$ cat src/rtl/uart_rx_if.sv
// Receiver-side bundle: serial line and frame settings in, byte and status out.
// master = the side driving the line and settings, slave = the receiver.
interface uart_rx_if;
    logic        rxd;
    logic [15:0] baud_max_cnt;
    logic [1:0]  parity_sel;
    logic        stop_sel;
    logic [7:0]  rx_data;
    logic        rx_valid;
    logic        parity_err;
    logic        frame_err;
    logic        rx_busy;

    modport master (
        output rxd, baud_max_cnt, parity_sel, stop_sel,
        input  rx_data, rx_valid, parity_err, frame_err, rx_busy
    );

    modport slave (
        input  rxd, baud_max_cnt, parity_sel, stop_sel,
        output rx_data, rx_valid, parity_err, frame_err, rx_busy
    );
endinterface

$ cat src/rtl/uart_rx.sv
// UART receiver with runtime frame format (period, parity, 1/2 stop bits).
// Samples each bit at mid-period and reports one byte per frame with
// parity and framing status.
//
// state  | meaning
// IDLE   | waiting for a falling edge on the synchronised line
// START  | counting to mid start bit, rejecting glitches
// DATA   | sampling 8 data bits, LSB first
// PARITY | sampling the parity bit (odd/even modes only)
// STOP1  | sampling the first stop bit
// STOP2  | sampling the second stop bit (two-stop mode only)
// DONE   | outputs loaded, rx_valid high for this one cycle
module uart_rx (
    input  logic     clock,
    input  logic     reset,
    uart_rx_if.slave bus
);
    typedef enum logic [2:0] {IDLE, START, DATA, PARITY, STOP1, STOP2, DONE} state_t;

    state_t      state;
    logic        rxs_meta;
    logic        rxs;
    logic        rxs_d;
    logic [15:0] cnt;
    logic [15:0] baud_lim;
    logic [15:0] half_lim;
    logic [2:0]  idx;
    logic [7:0]  shift;
    logic        perr_pend;
    logic        ferr_pend;
    logic        parity_on;
    logic        full_tick;
    logic        half_tick;

    // Period limits; >= compares keep the FSM moving if settings change mid-frame.
    always_comb begin
        baud_lim  = (bus.baud_max_cnt < 16'd3) ? 16'd3 : bus.baud_max_cnt;
        half_lim  = {1'b0, baud_lim[15:1]};
        full_tick = (cnt >= baud_lim);
        half_tick = (cnt >= half_lim);
        parity_on = (bus.parity_sel == 2'b01) || (bus.parity_sel == 2'b10);
    end

    // Two-flop synchroniser plus one delay flop for falling-edge detection.
    always_ff @(posedge clock or posedge reset) begin
        if (reset) begin
            rxs_meta <= 1'b1;
            rxs      <= 1'b1;
            rxs_d    <= 1'b1;
        end else begin
            rxs_meta <= bus.rxd;
            rxs      <= rxs_meta;
            rxs_d    <= rxs;
        end
    end

    // Frame FSM with bit timer, shift register and registered outputs.
    always_ff @(posedge clock or posedge reset) begin
        if (reset) begin
            state          <= IDLE;
            cnt            <= 16'd0;
            idx            <= 3'd0;
            shift          <= 8'h00;
            perr_pend      <= 1'b0;
            ferr_pend      <= 1'b0;
            bus.rx_data    <= 8'h00;
            bus.rx_valid   <= 1'b0;
            bus.parity_err <= 1'b0;
            bus.frame_err  <= 1'b0;
            bus.rx_busy    <= 1'b0;
        end else begin
            bus.rx_valid <= 1'b0;
            case (state)
                IDLE: begin
                    cnt <= 16'd0;
                    if (rxs_d && !rxs) begin
                        state       <= START;
                        bus.rx_busy <= 1'b1;
                    end
                end
                START: begin
                    if (half_tick) begin
                        cnt <= 16'd0;
                        if (rxs) begin
                            // line back high at mid start bit: glitch
                            state       <= IDLE;
                            bus.rx_busy <= 1'b0;
                        end else begin
                            idx       <= 3'd0;
                            perr_pend <= 1'b0;
                            ferr_pend <= 1'b0;
                            state     <= DATA;
                        end
                    end else begin
                        cnt <= cnt + 16'd1;
                    end
                end
                DATA: begin
                    if (full_tick) begin
                        cnt        <= 16'd0;
                        shift[idx] <= rxs;
                        if (idx == 3'd7) begin
                            state <= parity_on ? PARITY : STOP1;
                        end else begin
                            idx <= idx + 3'd1;
                        end
                    end else begin
                        cnt <= cnt + 16'd1;
                    end
                end
                PARITY: begin
                    if (full_tick) begin
                        cnt <= 16'd0;
                        if (bus.parity_sel == 2'b01) begin
                            perr_pend <= ~(^shift ^ rxs);
                        end else begin
                            perr_pend <= ^shift ^ rxs;
                        end
                        state <= STOP1;
                    end else begin
                        cnt <= cnt + 16'd1;
                    end
                end
                STOP1: begin
                    if (full_tick) begin
                        cnt <= 16'd0;
                        if (bus.stop_sel) begin
                            ferr_pend <= !rxs;
                            state     <= STOP2;
                        end else begin
                            bus.rx_data    <= shift;
                            bus.parity_err <= perr_pend;
                            bus.frame_err  <= !rxs;
                            bus.rx_valid   <= 1'b1;
                            state          <= DONE;
                        end
                    end else begin
                        cnt <= cnt + 16'd1;
                    end
                end
                STOP2: begin
                    if (full_tick) begin
                        cnt            <= 16'd0;
                        bus.rx_data    <= shift;
                        bus.parity_err <= perr_pend;
                        bus.frame_err  <= ferr_pend | !rxs;
                        bus.rx_valid   <= 1'b1;
                        state          <= DONE;
                    end else begin
                        cnt <= cnt + 16'd1;
                    end
                end
                DONE: begin
                    bus.rx_busy <= 1'b0;
                    state       <= IDLE;
                end
                default: begin
                    state       <= IDLE;
                    bus.rx_busy <= 1'b0;
                end
            endcase
        end
    end
endmodule
$ cat src/flat_wrapper.sv
// flat-port wrapper written by rule: the top's interface ports become plain ports
module uart_rx_flat 
  (clock, reset, bus_rxd, bus_baud_max_cnt, bus_parity_sel, bus_stop_sel, bus_rx_data, bus_rx_valid, bus_parity_err, bus_frame_err, bus_rx_busy);
  uart_rx_if bus_i ();
  input  logic clock;
  input  logic reset;
  input wire logic [$bits(bus_i.rxd)-1:0] bus_rxd;
  input wire logic [$bits(bus_i.baud_max_cnt)-1:0] bus_baud_max_cnt;
  input wire logic [$bits(bus_i.parity_sel)-1:0] bus_parity_sel;
  input wire logic [$bits(bus_i.stop_sel)-1:0] bus_stop_sel;
  output wire logic [$bits(bus_i.rx_data)-1:0] bus_rx_data;
  output wire logic [$bits(bus_i.rx_valid)-1:0] bus_rx_valid;
  output wire logic [$bits(bus_i.parity_err)-1:0] bus_parity_err;
  output wire logic [$bits(bus_i.frame_err)-1:0] bus_frame_err;
  output wire logic [$bits(bus_i.rx_busy)-1:0] bus_rx_busy;
  assign bus_i.rxd = bus_rxd;
  assign bus_i.baud_max_cnt = bus_baud_max_cnt;
  assign bus_i.parity_sel = bus_parity_sel;
  assign bus_i.stop_sel = bus_stop_sel;
  assign bus_rx_data = bus_i.rx_data;
  assign bus_rx_valid = bus_i.rx_valid;
  assign bus_parity_err = bus_i.parity_err;
  assign bus_frame_err = bus_i.frame_err;
  assign bus_rx_busy = bus_i.rx_busy;
  uart_rx u_core (.clock(clock), .reset(reset), .bus(bus_i));
endmodule
$ cat config.mk
export PLATFORM = ihp-sg13g2
export DESIGN_NAME = uart_rx_flat
export DESIGN_NICKNAME = d
export VERILOG_FILES = /design/src/rtl/uart_rx_if.sv /design/src/rtl/uart_rx.sv /design/src/flat_wrapper.sv
export SDC_FILE = /design/constraint.sdc
export NUM_CORES = 1
export LEC_CHECK = 0
export ABC_AREA = 0
export BUFFER_PORTS_ARGS = -buffer_cell sg13g2_buf_2
export CORE_MARGIN = 25
export CORE_UTILIZATION = 44
export CTS_CLUSTER_DIAMETER = 40
export DETAILED_ROUTE_END_ITERATION = 7
export GPL_TIMING_DRIVEN = 0
export PLACE_DENSITY = 0.67
export SLEW_MARGIN = 0
export SYNTH_ARGS = -nofsm -noshare
export SYNTH_HDL_FRONTEND = slang
export SYNTH_SLANG_ARGS = --single-unit
$ cat constraint.sdc
create_clock -name clock -period 1.51 [get_ports clock]
set_input_delay 0 -clock clock [delete_from_list [all_inputs] [get_ports clock]]
set_output_delay 0 -clock clock [all_outputs]
set_load 0.01 [all_outputs]
Word-level counts from Yosys, hierarchy flattened
Index checks and enable logic that the tools add are counted.
{ "totals": {"regBits": 47, "input_bits": 22, "output_inout_bits": 12, "word_cells": 115} }
{ "classes": {"add_sub_neg": 2, "magnitude_cmp": 5, "n_eq_ne": 20, "muxes": 51, "n_bitwise": 4, "n_reduce_logical": 19} }
{ "op_table": {"columns": ["operator", "n"], "rows": [
  ["16-bit 2-to-1 mux", 3],
  ["16-bit one-hot mux with 3 select lines", 1],
  ["3-bit 2-to-1 mux", 12],
  ["8-bit 2-to-1 mux", 3],
  ["1-bit 2-to-1 mux", 19],
  ["3-bit one-hot mux with 6 select lines", 1],
  ["16-bit by 1-bit adder with 16-bit output (second input constant)", 1],
  ["16-bit by 15-bit greater-or-equal comparator with 1-bit output", 1],
  ["16-bit greater-or-equal comparator", 1],
  ["16-bit by 2-bit < comparator with 1-bit output (second input constant)", 1],
  ["2-bit by 1-bit inequality test with 1-bit output (second input constant)", 8],
  ["8-bit one-hot mux with 2 select lines", 1],
  ["4-bit AND reduction", 3],
  ["1-bit one-hot mux with 2 select lines", 5],
  ["5-bit AND reduction", 2],
  ["3-bit equality test (second input constant)", 3],
  ["8-bit bitwise mux", 1],
  ["2-bit inequality test (second input constant)", 4],
  ["2-bit nonzero test", 4],
  ["8-bit XOR reduction", 1],
  ["7-bit AND reduction", 1],
  ["3-bit by 2-bit equality test with 1-bit output (second input constant)", 2],
  ["3-bit one-hot mux with 2 select lines", 1],
  ["3-bit by 4-bit < comparator with 1-bit output (second input constant)", 1],
  ["18 further kinds", 21]
]} }

Longest topological paths before layout
Gate-level depths: netlist of run 1.
{ "logic_depth": {"ltp_word": 6, "mapped_depth": 11, "mapped_depth_nobuf": 8} }

Worst setup path after synthesis of run 1
No wires, ideal clock.
{ "synth_path": {"kind": "reg2reg", "start": "register u_core.cnt[3]", "end": "register u_core.bus.frame_err (netlist name)", "setup_time_ns": 0.122, "arrival_time_ns": 1.359, "required_ns": 1.388, "path_slack_ns": 0.029, "stages_incl_launch_ff": 10, "path_buffers": 1, "period_less_slack_ns": 1.481, "path_cell_list": "dfrbpq_1 -> inv_1 -> a21oi_2 -> and4_1 -> a221oi_1 -> o21ai_1 -> a21oi_2 -> nor3_2 -> buf_8 -> mux2_1"} }
{ "synth_between": {"elab_chain_len": 3, "elab_cells_between_ends": 4, "classes_between": "order compare: 1; eq/ne: 2; reduce/logical: 1"} }
{ "synth_rtl": {"columns": ["element", "line", "rtl"], "rows": [
  ["from (decl)", "uart_rx.sv:24", "logic [15:0] cnt;"],
  ["from (signal assigned)", "uart_rx.sv:95", "cnt <= cnt + 16'd1;"],
  ["from (signal assigned)", "uart_rx.sv:108", "cnt <= cnt + 16'd1;"],
  ["from (signal assigned)", "uart_rx.sv:121", "cnt <= cnt + 16'd1;"],
  ["16-bit greater-or-equal comparator (*)", "uart_rx.sv:39", "full_tick = (cnt >= baud_lim);"],
  ["2-bit by 1-bit inequality test with 1-bit output (no line)", null, null],
  ["4-bit AND reduction (no line) (*)", null, null]
]} }
Every way passes the cells marked *; elsewhere a longest branch is shown, timed or not.
A chain may end at the register's enable or synchronous reset.

Worst setup path in the final report of run 1
{ "layout_path": {"start": "register u_core.cnt[4]", "end": "register u_core.bus.rx_data[3] (netlist name)"} }
{ "layout_between": {"elab_chain_len": 3, "elab_cells_between_ends": 4, "classes_between": "order compare: 1; eq/ne: 2; reduce/logical: 1"} }
{ "layout_rtl": {"columns": ["element", "line"], "rows": [
  ["16-bit greater-or-equal comparator (*)", "uart_rx.sv:39"],
  ["2-bit by 1-bit inequality test with 1-bit output (no line)", null],
  ["4-bit AND reduction (no line) (*)", null]
]} }
Marks and branches as above.

==> results of run 1 <==
==> kinds of logic after synthesis <==
logic type	synth area share
multiplexers	0.06248
AO/OA/AOI/OAI	0.1229
flip-flops	0.4173
AND/OR/NAND/NOR	0.2759
XOR/XNOR	0.06577
buffers and inverters	0.05558
==> how the worst max path moves through the flow <==
stage                               startpoint                                 to  slack (ps)  cells past startpoint
detailed placement  u_core.cnt[10]$_DFFE_PP0P_         u_core.cnt[13]$_DFFE_PP0P_        -590                     12
global route         u_core.cnt[4]$_DFFE_PP0P_  u_core.bus.rx_data[3]$_DFFE_PP0P_        -170                     11
finish               u_core.cnt[4]$_DFFE_PP0P_  u_core.bus.rx_data[3]$_DFFE_PP0P_         -70                     11
CTS                  u_core.cnt[0]$_DFFE_PP0P_        u_core.shift[0]$_DFFE_PP0P_         -70                     10
global placement     u_core.cnt[0]$_DFFE_PP0P_        u_core.shift[7]$_DFFE_PP0P_        -300                      9
floorplan            u_core.cnt[3]$_DFFE_PP0P_   u_core.bus.frame_err$_DFFE_PP0P_          30                      9
==> cell usage in the layout, fill, tap and decap left out, types with 2 or more instances in the layout <==
cell type	instances
buf_4	10
nand2b_1	19
a221oi_1	8
dfrbpq_1	37
nand2_1	17
mux2_1	19
nor4_2	13
and4_1	3
and2_1	3
nor2_2	4
xor2_1	4
nand4_1	5
a21o_1	5
nor2b_1	21
inv_1	29
o21ai_1	24
a21oi_1	13
or2_1	3
a21oi_2	7
buf_16	4
buf_2	41
dfrbpq_2	10
nor3_2	16
xnor2_1	21
buf_1	47
nor3_1	10
nor4_1	2
nor2_1	16
a22oi_1	6
buf_8	12
nand3_1	13
==> worst register-to-register path, stage by stage (launching register included) <==
cell	delay [ps]
dfrbpq_2	210
nor2b_2	50
a21oi_2	70
and4_1	160
a221oi_1	100
o21ai_1	180
a21oi_2	120
buf_4	110
nor3_2	120
buf_8	120
buf_16	70
mux2_1	160
==> per-stage QoR <==
stage,setup WS [ps],utilization
after detailed placement,-589.2,0.4890
after CTS,-65.13,0.5444
after global placement,-304.5,0.4765
after global routing,-172.3,0.5654
final,-74.33,0.5654
after floorplan,29.08,-
==> flip-flops by register name, indices dropped and copies added (netlist names), 3 cells and up <==
| signal | count |
|---|---|
| u_core.bus.rx_data | 8 |
| u_core.cnt | 16 |
| u_core.idx | 3 |
| u_core.shift | 8 |
| u_core.state | 3 |
==> timing repair <==
item,CTS,global route
setup endpoints to repair,43,43
hold buffers,1,0
gates cloned,0,0
pin swaps,20,27
endpoints found under the hold margin,1,0
setup buffers,32,16
gates resized for setup,50,23
==> metal layers <==
metal | global-route usage | share of wire
Metal5 | 0 | 0
Metal4 | 0.001902 | 0.047
Metal3 | 0.08657 | 0.41
Metal2 | 0.1646 | 0.55
==> power by group through the flow <==
stage | clock (mW) | combinational [mW] | sequential, mW
finish | 0.496 | 0.878 | 2.03
global route | 0.553 | 0.962 | 2.05
CTS | 0.502 | 0.792 | 2.03
detailed placement | 0 | 0.656 | 2.05
global placement | 0 | 0.628 | 2.05
floorplan | 0 | 0.491 | 2.01
==> layout make-up <==
type                       count  share of cell area
buffer                        10             0.02261
clock buffer                   9             0.01893
clock inverter                 1           0.0007886
inverter                      29             0.02313
multi-input combinational    261              0.4458
sequential                    47              0.3362
timing repair buffer          96              0.1525
==> impl_metrics.json, run 1 <==
{
  "fillers": 650,
  "wirelength_mm": 11.70,
  "diodes": 0,
  "grt_pass1_vias": 2885,
  "ys_ff_latch": 47,
  "peakVddDrop_mv": 7.482,
  "drc": 0,
  "hold_ws_ps": 111.8,
  "drt-initial-drc-count": 252,
  "start_kind": "flip-flop",
  "cp_slowest_cell": "dfrbpq_2",
  "multiInputGateArea_um2": 3077,
  "cp_data_required_time_ps": 1630,
  "min-delay-start": "bus_stop_sel",
  "clk_pin_slew_worst_paths_ps": 50,
  "power_mw": 3.408,
  "grt_pass1_wl_mm": 18.32,
  "setup_viol": 24,
  "tightestPinTransition_ps": 391.6,
  "fin_skew_ps": 7.545,
  "final_cells": 453,
  "r2r-end": "u_core.bus.rx_data[3]$_DFFE_PP0P_",
  "dp.cells": 403,
  "swShare": 0.2577,
  "critPathTopFamily": "compound AO/OA/AOI/OAI gates",
  "min_period_ps": 1584,
  "p_per_area_nw_per_um2": 493.7,
  "post-route-period-util": 1.049,
  "finalHoldViolations": 0,
  "pwr-share-clk": 0.145,
  "r2r-start": "u_core.cnt[4]$_DFFE_PP0P_",
  "route.metal4.wl_um": 549,
  "crit_buf_inv": 3,
  "io_buffers": 33,
  "combPwrFrac": 0.258,
  "drive_above_1_share": 0.2737,
  "max_stage_delay_ps": 210,
  "max_freq_mhz": 631.2,
  "drt-metal2-wl_mm": 6.406,
  "synth.avg_cell_area_um2": 15.81,
  "synthTopCellsByArea": "dfrbpq_1 (42%), mux2_1 (6.2%), xnor2_1 (5.5%)",
  "finalWorstSetupSlack_ps": -74.33,
  "holdPathEnd": "u_core.ferr_pend$_DFFE_PP0P_",
  "synth_top_area_frac": 0.4173,
  "holdCritPathClass": "in2reg",
  "grtUsageTotal": 0.06094,
  "num_io_pins": 34,
  "start_util": 0.4520,
  "crit_top_cell": "a21oi_2",
  "n_tap_cell": 0,
  "slew_violations": 0,
  "wl_per_cell_um": 25.83,
  "ff2ff_setup_slack_ps": -70,
  "grt-ovfl-total": 0,
  "syn_area_um2": 5518,
  "yosysWarnings": 1,
  "ant_nets": 0,
  "clk_latency_ps": 240,
  "syn_inst": 349,
  "area_growth_syn_to_layout_pct": 25.09,
  "endpoint_kind": "flip-flop",
  "core_area_um2": 12210,
  "antenna_found_initial": 0,
  "reg2reg_depth": 11,
  "synth_common_cells": "dfrbpq_1 (47), inv_1 (29), o21ai_1 (24)",
  "path_cells": "nor2b_2 -> a21oi_2 -> and4_1 -> a221oi_1 -> o21ai_1 -> a21oi_2 -> buf_4 -> nor3_2 -> buf_8 -> buf_16 -> mux2_1",
  "yosys.area.top_type": "dfrbpq_1",
  "maxCapViolCount": 0,
  "final_nets": 476,
  "status": "finished, violations left",
  "seq_area_um2": 2321,
  "ctsHtreeMaxLevel": 3,
  "clockBufferDepth": 2,
  "slew_headroom": 0.8438,
  "cts_tree": "built",
  "synth.most_common_cell": "dfrbpq_1",
  "worst-path-max-fanout": 8,
  "cts_sinks": 47,
  "dieHeight_um": 162.0,
  "internal_power_mw": 2.529,
  "leakagePower_nw": 378.8,
  "row_count": 29,
  "viasPerCell": 6.320,
  "gp_congestion": 0.4652,
  "p_sw_mw": 0.8781,
  "min_path_cells": 4,
  "timing_worst_setup_path_type": "reg2reg",
  "arrival_ps": 1700,
  "synth_flop_cell": "dfrbpq_1",
  "hpwl_mm": 8.349,
  "dieArea_um2": 26240,
  "drt_first_pass_iters": 4,
  "seq_area_frac_synth": 0.4173,
  "synth_nets": 371,
  "dpl_cell_area_um2": 5969,
  "die_w_um": 162.0,
  "seqPwrFrac": 0.597,
  "rsz0062_at_grt": "true",
  "wl_metal3_mm": 4.747,
  "fin_area_um2": 6902,
  "ys_types": 31,
  "cts.root.buffer_cell": "buf_4",
  "failed_checks": "setup timing",
  "fin_tns_setup_ps": -1100,
  "cts_buffers": 9,
  "grt_max_degree": 9,
  "num_vias": 2863,
  "drv_fanout": 0
}
Power figures use the tool's default switching activity.
==> run 2, diff against run 1 <==
--- a/config.mk
+++ b/config.mk
@@ -8,11 +8,11 @@
 export ABC_AREA = 0
 export BUFFER_PORTS_ARGS = -buffer_cell sg13g2_buf_2
 export CORE_MARGIN = 25
-export CORE_UTILIZATION = 44
+export CORE_UTILIZATION = 25
 export CTS_CLUSTER_DIAMETER = 40
 export DETAILED_ROUTE_END_ITERATION = 7
 export GPL_TIMING_DRIVEN = 0
-export PLACE_DENSITY = 0.67
+export PLACE_DENSITY = 0.43
 export SLEW_MARGIN = 0
 export SYNTH_ARGS = -nofsm -noshare
 export SYNTH_HDL_FRONTEND = slang
==> impl_metrics.json, run 2 (synthesized netlist as in run 1, its figures left out) <==
{
  "status": "finished, violations left",
  "failed_checks": "setup timing",
  "cp_data_required_time_ps": 1560,
  "grt_pass1_wl_mm": 19.72,
  "drc": 0,
  "hold_ws_ps": 183.2,
  "multiInputGateArea_um2": 3054,
  "diodes": 0,
  "internal_power_mw": 2.735,
  "largestRegisters": "u_core.cnt (16), u_core.bus.rx_data (8), u_core.shift (8)",
  "drive_above_1_share": 0.2680,
  "finalWorstSetupSlack_ps": -115.3,
  "gp_congestion": 0.4667,
  "antenna_found_initial": 0,
  "drt_first_pass_iters": 4,
  "final_cells": 459,
  "max_freq_mhz": 615.3,
  "drv_fanout": 0,
  "min_period_ps": 1625,
  "start_util": 0.2598,
  "num_vias": 2839,
  "rsz0062_at_grt": "true",
  "setup_viol": 32,
  "dp.cells": 401,
  "leakagePower_nw": 928.8,
  "pwr-share-clk": 0.211,
  "fillers": 1413,
  "p_sw_mw": 0.9257,
  "mostFrequentLayoutCell": "buf_1",
  "num_io_pins": 34,
  "drt-initial-drc-count": 148,
  "grt_pass1_vias": 3028,
  "top_register": "u_core.cnt",
  "ctsHtreeMaxLevel": 3,
  "ant_nets": 0,
  "cts_tree": "built",
  "io_buffers": 33,
  "largest_reg_flops": 16,
  "cts_buffers": 9,
  "worst-path-max-fanout": 4,
  "clk_latency_ps": 170,
  "fin_skew_ps": 3.477,
  "p_per_area_nw_per_um2": 523.4,
  "finalHoldViolations": 0,
  "viasPerCell": 6.185,
  "peakVddDrop_mv": 10.97,
  "clk_pin_slew_worst_paths_ps": 30,
  "slew_violations": 0,
  "startpoint": "u_core.cnt[0]$_DFFE_PP0P_",
  "start_kind": "flip-flop",
  "seqPwrFrac": 0.558,
  "maxCapViolCount": 0,
  "core_area_um2": 21240,
  "seq_area_um2": 2319,
  "final_nets": 482,
  "dieHeight_um": 198.6,
  "wl_per_cell_um": 27.35,
  "die_w_um": 198.6,
  "area_growth_syn_to_layout_pct": 26.77,
  "grt-ovfl-total": 0,
  "n_tap_cell": 0,
  "tightestPinTransition_ps": 288.0,
  "min-delay-start": "bus_parity_sel[0]",
  "grtUsageTotal": 0.04377,
  "grt_max_degree": 9,
  "hpwl_mm": 9.216,
  "arrival_ps": 1680,
  "clockBufferDepth": 2,
  "holdCritPathClass": "in2reg",
  "cts.root.buffer_cell": "buf_8",
  "row_count": 38,
  "post-route-period-util": 1.076,
  "endpoint_kind": "flip-flop",
  "swShare": 0.2528,
  "combPwrFrac": 0.232,
  "final_cell_mix": "buf_1 (50), buf_2 (42), dfrbpq_1 (38)",
  "wirelength_mm": 12.55,
  "slew_headroom": 0.8851,
  "cts_sinks": 47,
  "dieArea_um2": 39430,
  "timing_worst_setup_path_type": "reg2reg",
  "r2r-start": "u_core.cnt[0]$_DFFE_PP0P_"
}
-- run 2: metrics by stage --
| stage | power, mW | area, um^2 | TNS, ps | utilization | worst slack (ps) |
|---|---|---|---|---|---|
| global route | 3.853 | 6995 | -7059 | 0.3294 | -233.8 |
| global placement | 2.706 | 5817 | -12500 | 0.2739 | -403.2 |
| CTS | 3.665 | 6902 | -1757 | 0.3250 | -109.7 |
| finish | 3.661 | 6995 | -1503 | 0.3294 | -115.3 |
| floorplan | 2.503 | 5518 | 0 | - | 29.08 |
| detailed placement | 2.731 | 5955 | -17580 | 0.2804 | -626.8 |
-- run 2: worst max-delay path, cell delays in order (launching register included) --
cell,delay (ps)
dfrbpq_2,210
nor2b_1,40
o21ai_1,80
and4_1,150
a221oi_1,110
o21ai_1,120
buf_2,110
a21oi_2,100
buf_2,110
buf_8,80
buf_16,70
nor4_2,130
mux2_1,200
-- run 2: power groups by stage --
| stage | clock network [mW] | registers (mW) | logic, mW |
|---|---|---|---|
| finish | 0.771 | 2.04 | 0.848 |
| global route | 0.841 | 2.06 | 0.949 |
| CTS | 0.800 | 2.03 | 0.830 |
| detailed placement | 0 | 2.06 | 0.673 |
| global placement | 0 | 2.06 | 0.644 |
| floorplan | 0 | 2.01 | 0.491 |
-- run 2: path summary, 6_finish.rpt --
check                                               endpoint  slack, ps  cells past startpoint
min in group asynchronous        u_core.state[2]$_DFFE_PP0P_        260                      3
max reg2reg                      u_core.shift[0]$_DFFE_PP0P_       -120                     12
min reg2reg                             u_core.rxs$_DFF_PP1_        190                      0
max                              u_core.shift[0]$_DFFE_PP0P_       -120                     12
min                              u_core.state[2]$_DFFE_PP0P_        180                      4
max in group asynchronous  u_core.bus.rx_data[4]$_DFFE_PP0P_        670                      5
-- run 2: timing repair --
item,CTS,global route
pin swaps,35,15
gates resized for setup,54,13
endpoints found under the setup margin,44,43
setup buffers,50,5
hold buffers,1,0
hold endpoints to repair,1,0
-- run 2: cell type report --
cell class | count | area share
inverters | 29 | 0.02257
flip-flops and latches | 47 | 0.3315
multi-input cells | 261 | 0.4366
clock buffers | 9 | 0.03035
repair buffers | 101 | 0.1546
clock inverters | 1 | 0.0007782
plain buffers | 11 | 0.02361
-- run 2: per-layer routing --
metal | track usage | part of all wire | vias to the layer above | wire [um]
Metal3 | 0.07115 | 0.44 | 58 | 5562
Metal5 | 0 | 0 | - | 0
Metal4 | 0 | 0.016 | 0 | 203
Metal1 | - | - | 1489 | -
Metal2 | 0.1078 | 0.54 | 1292 | 6787
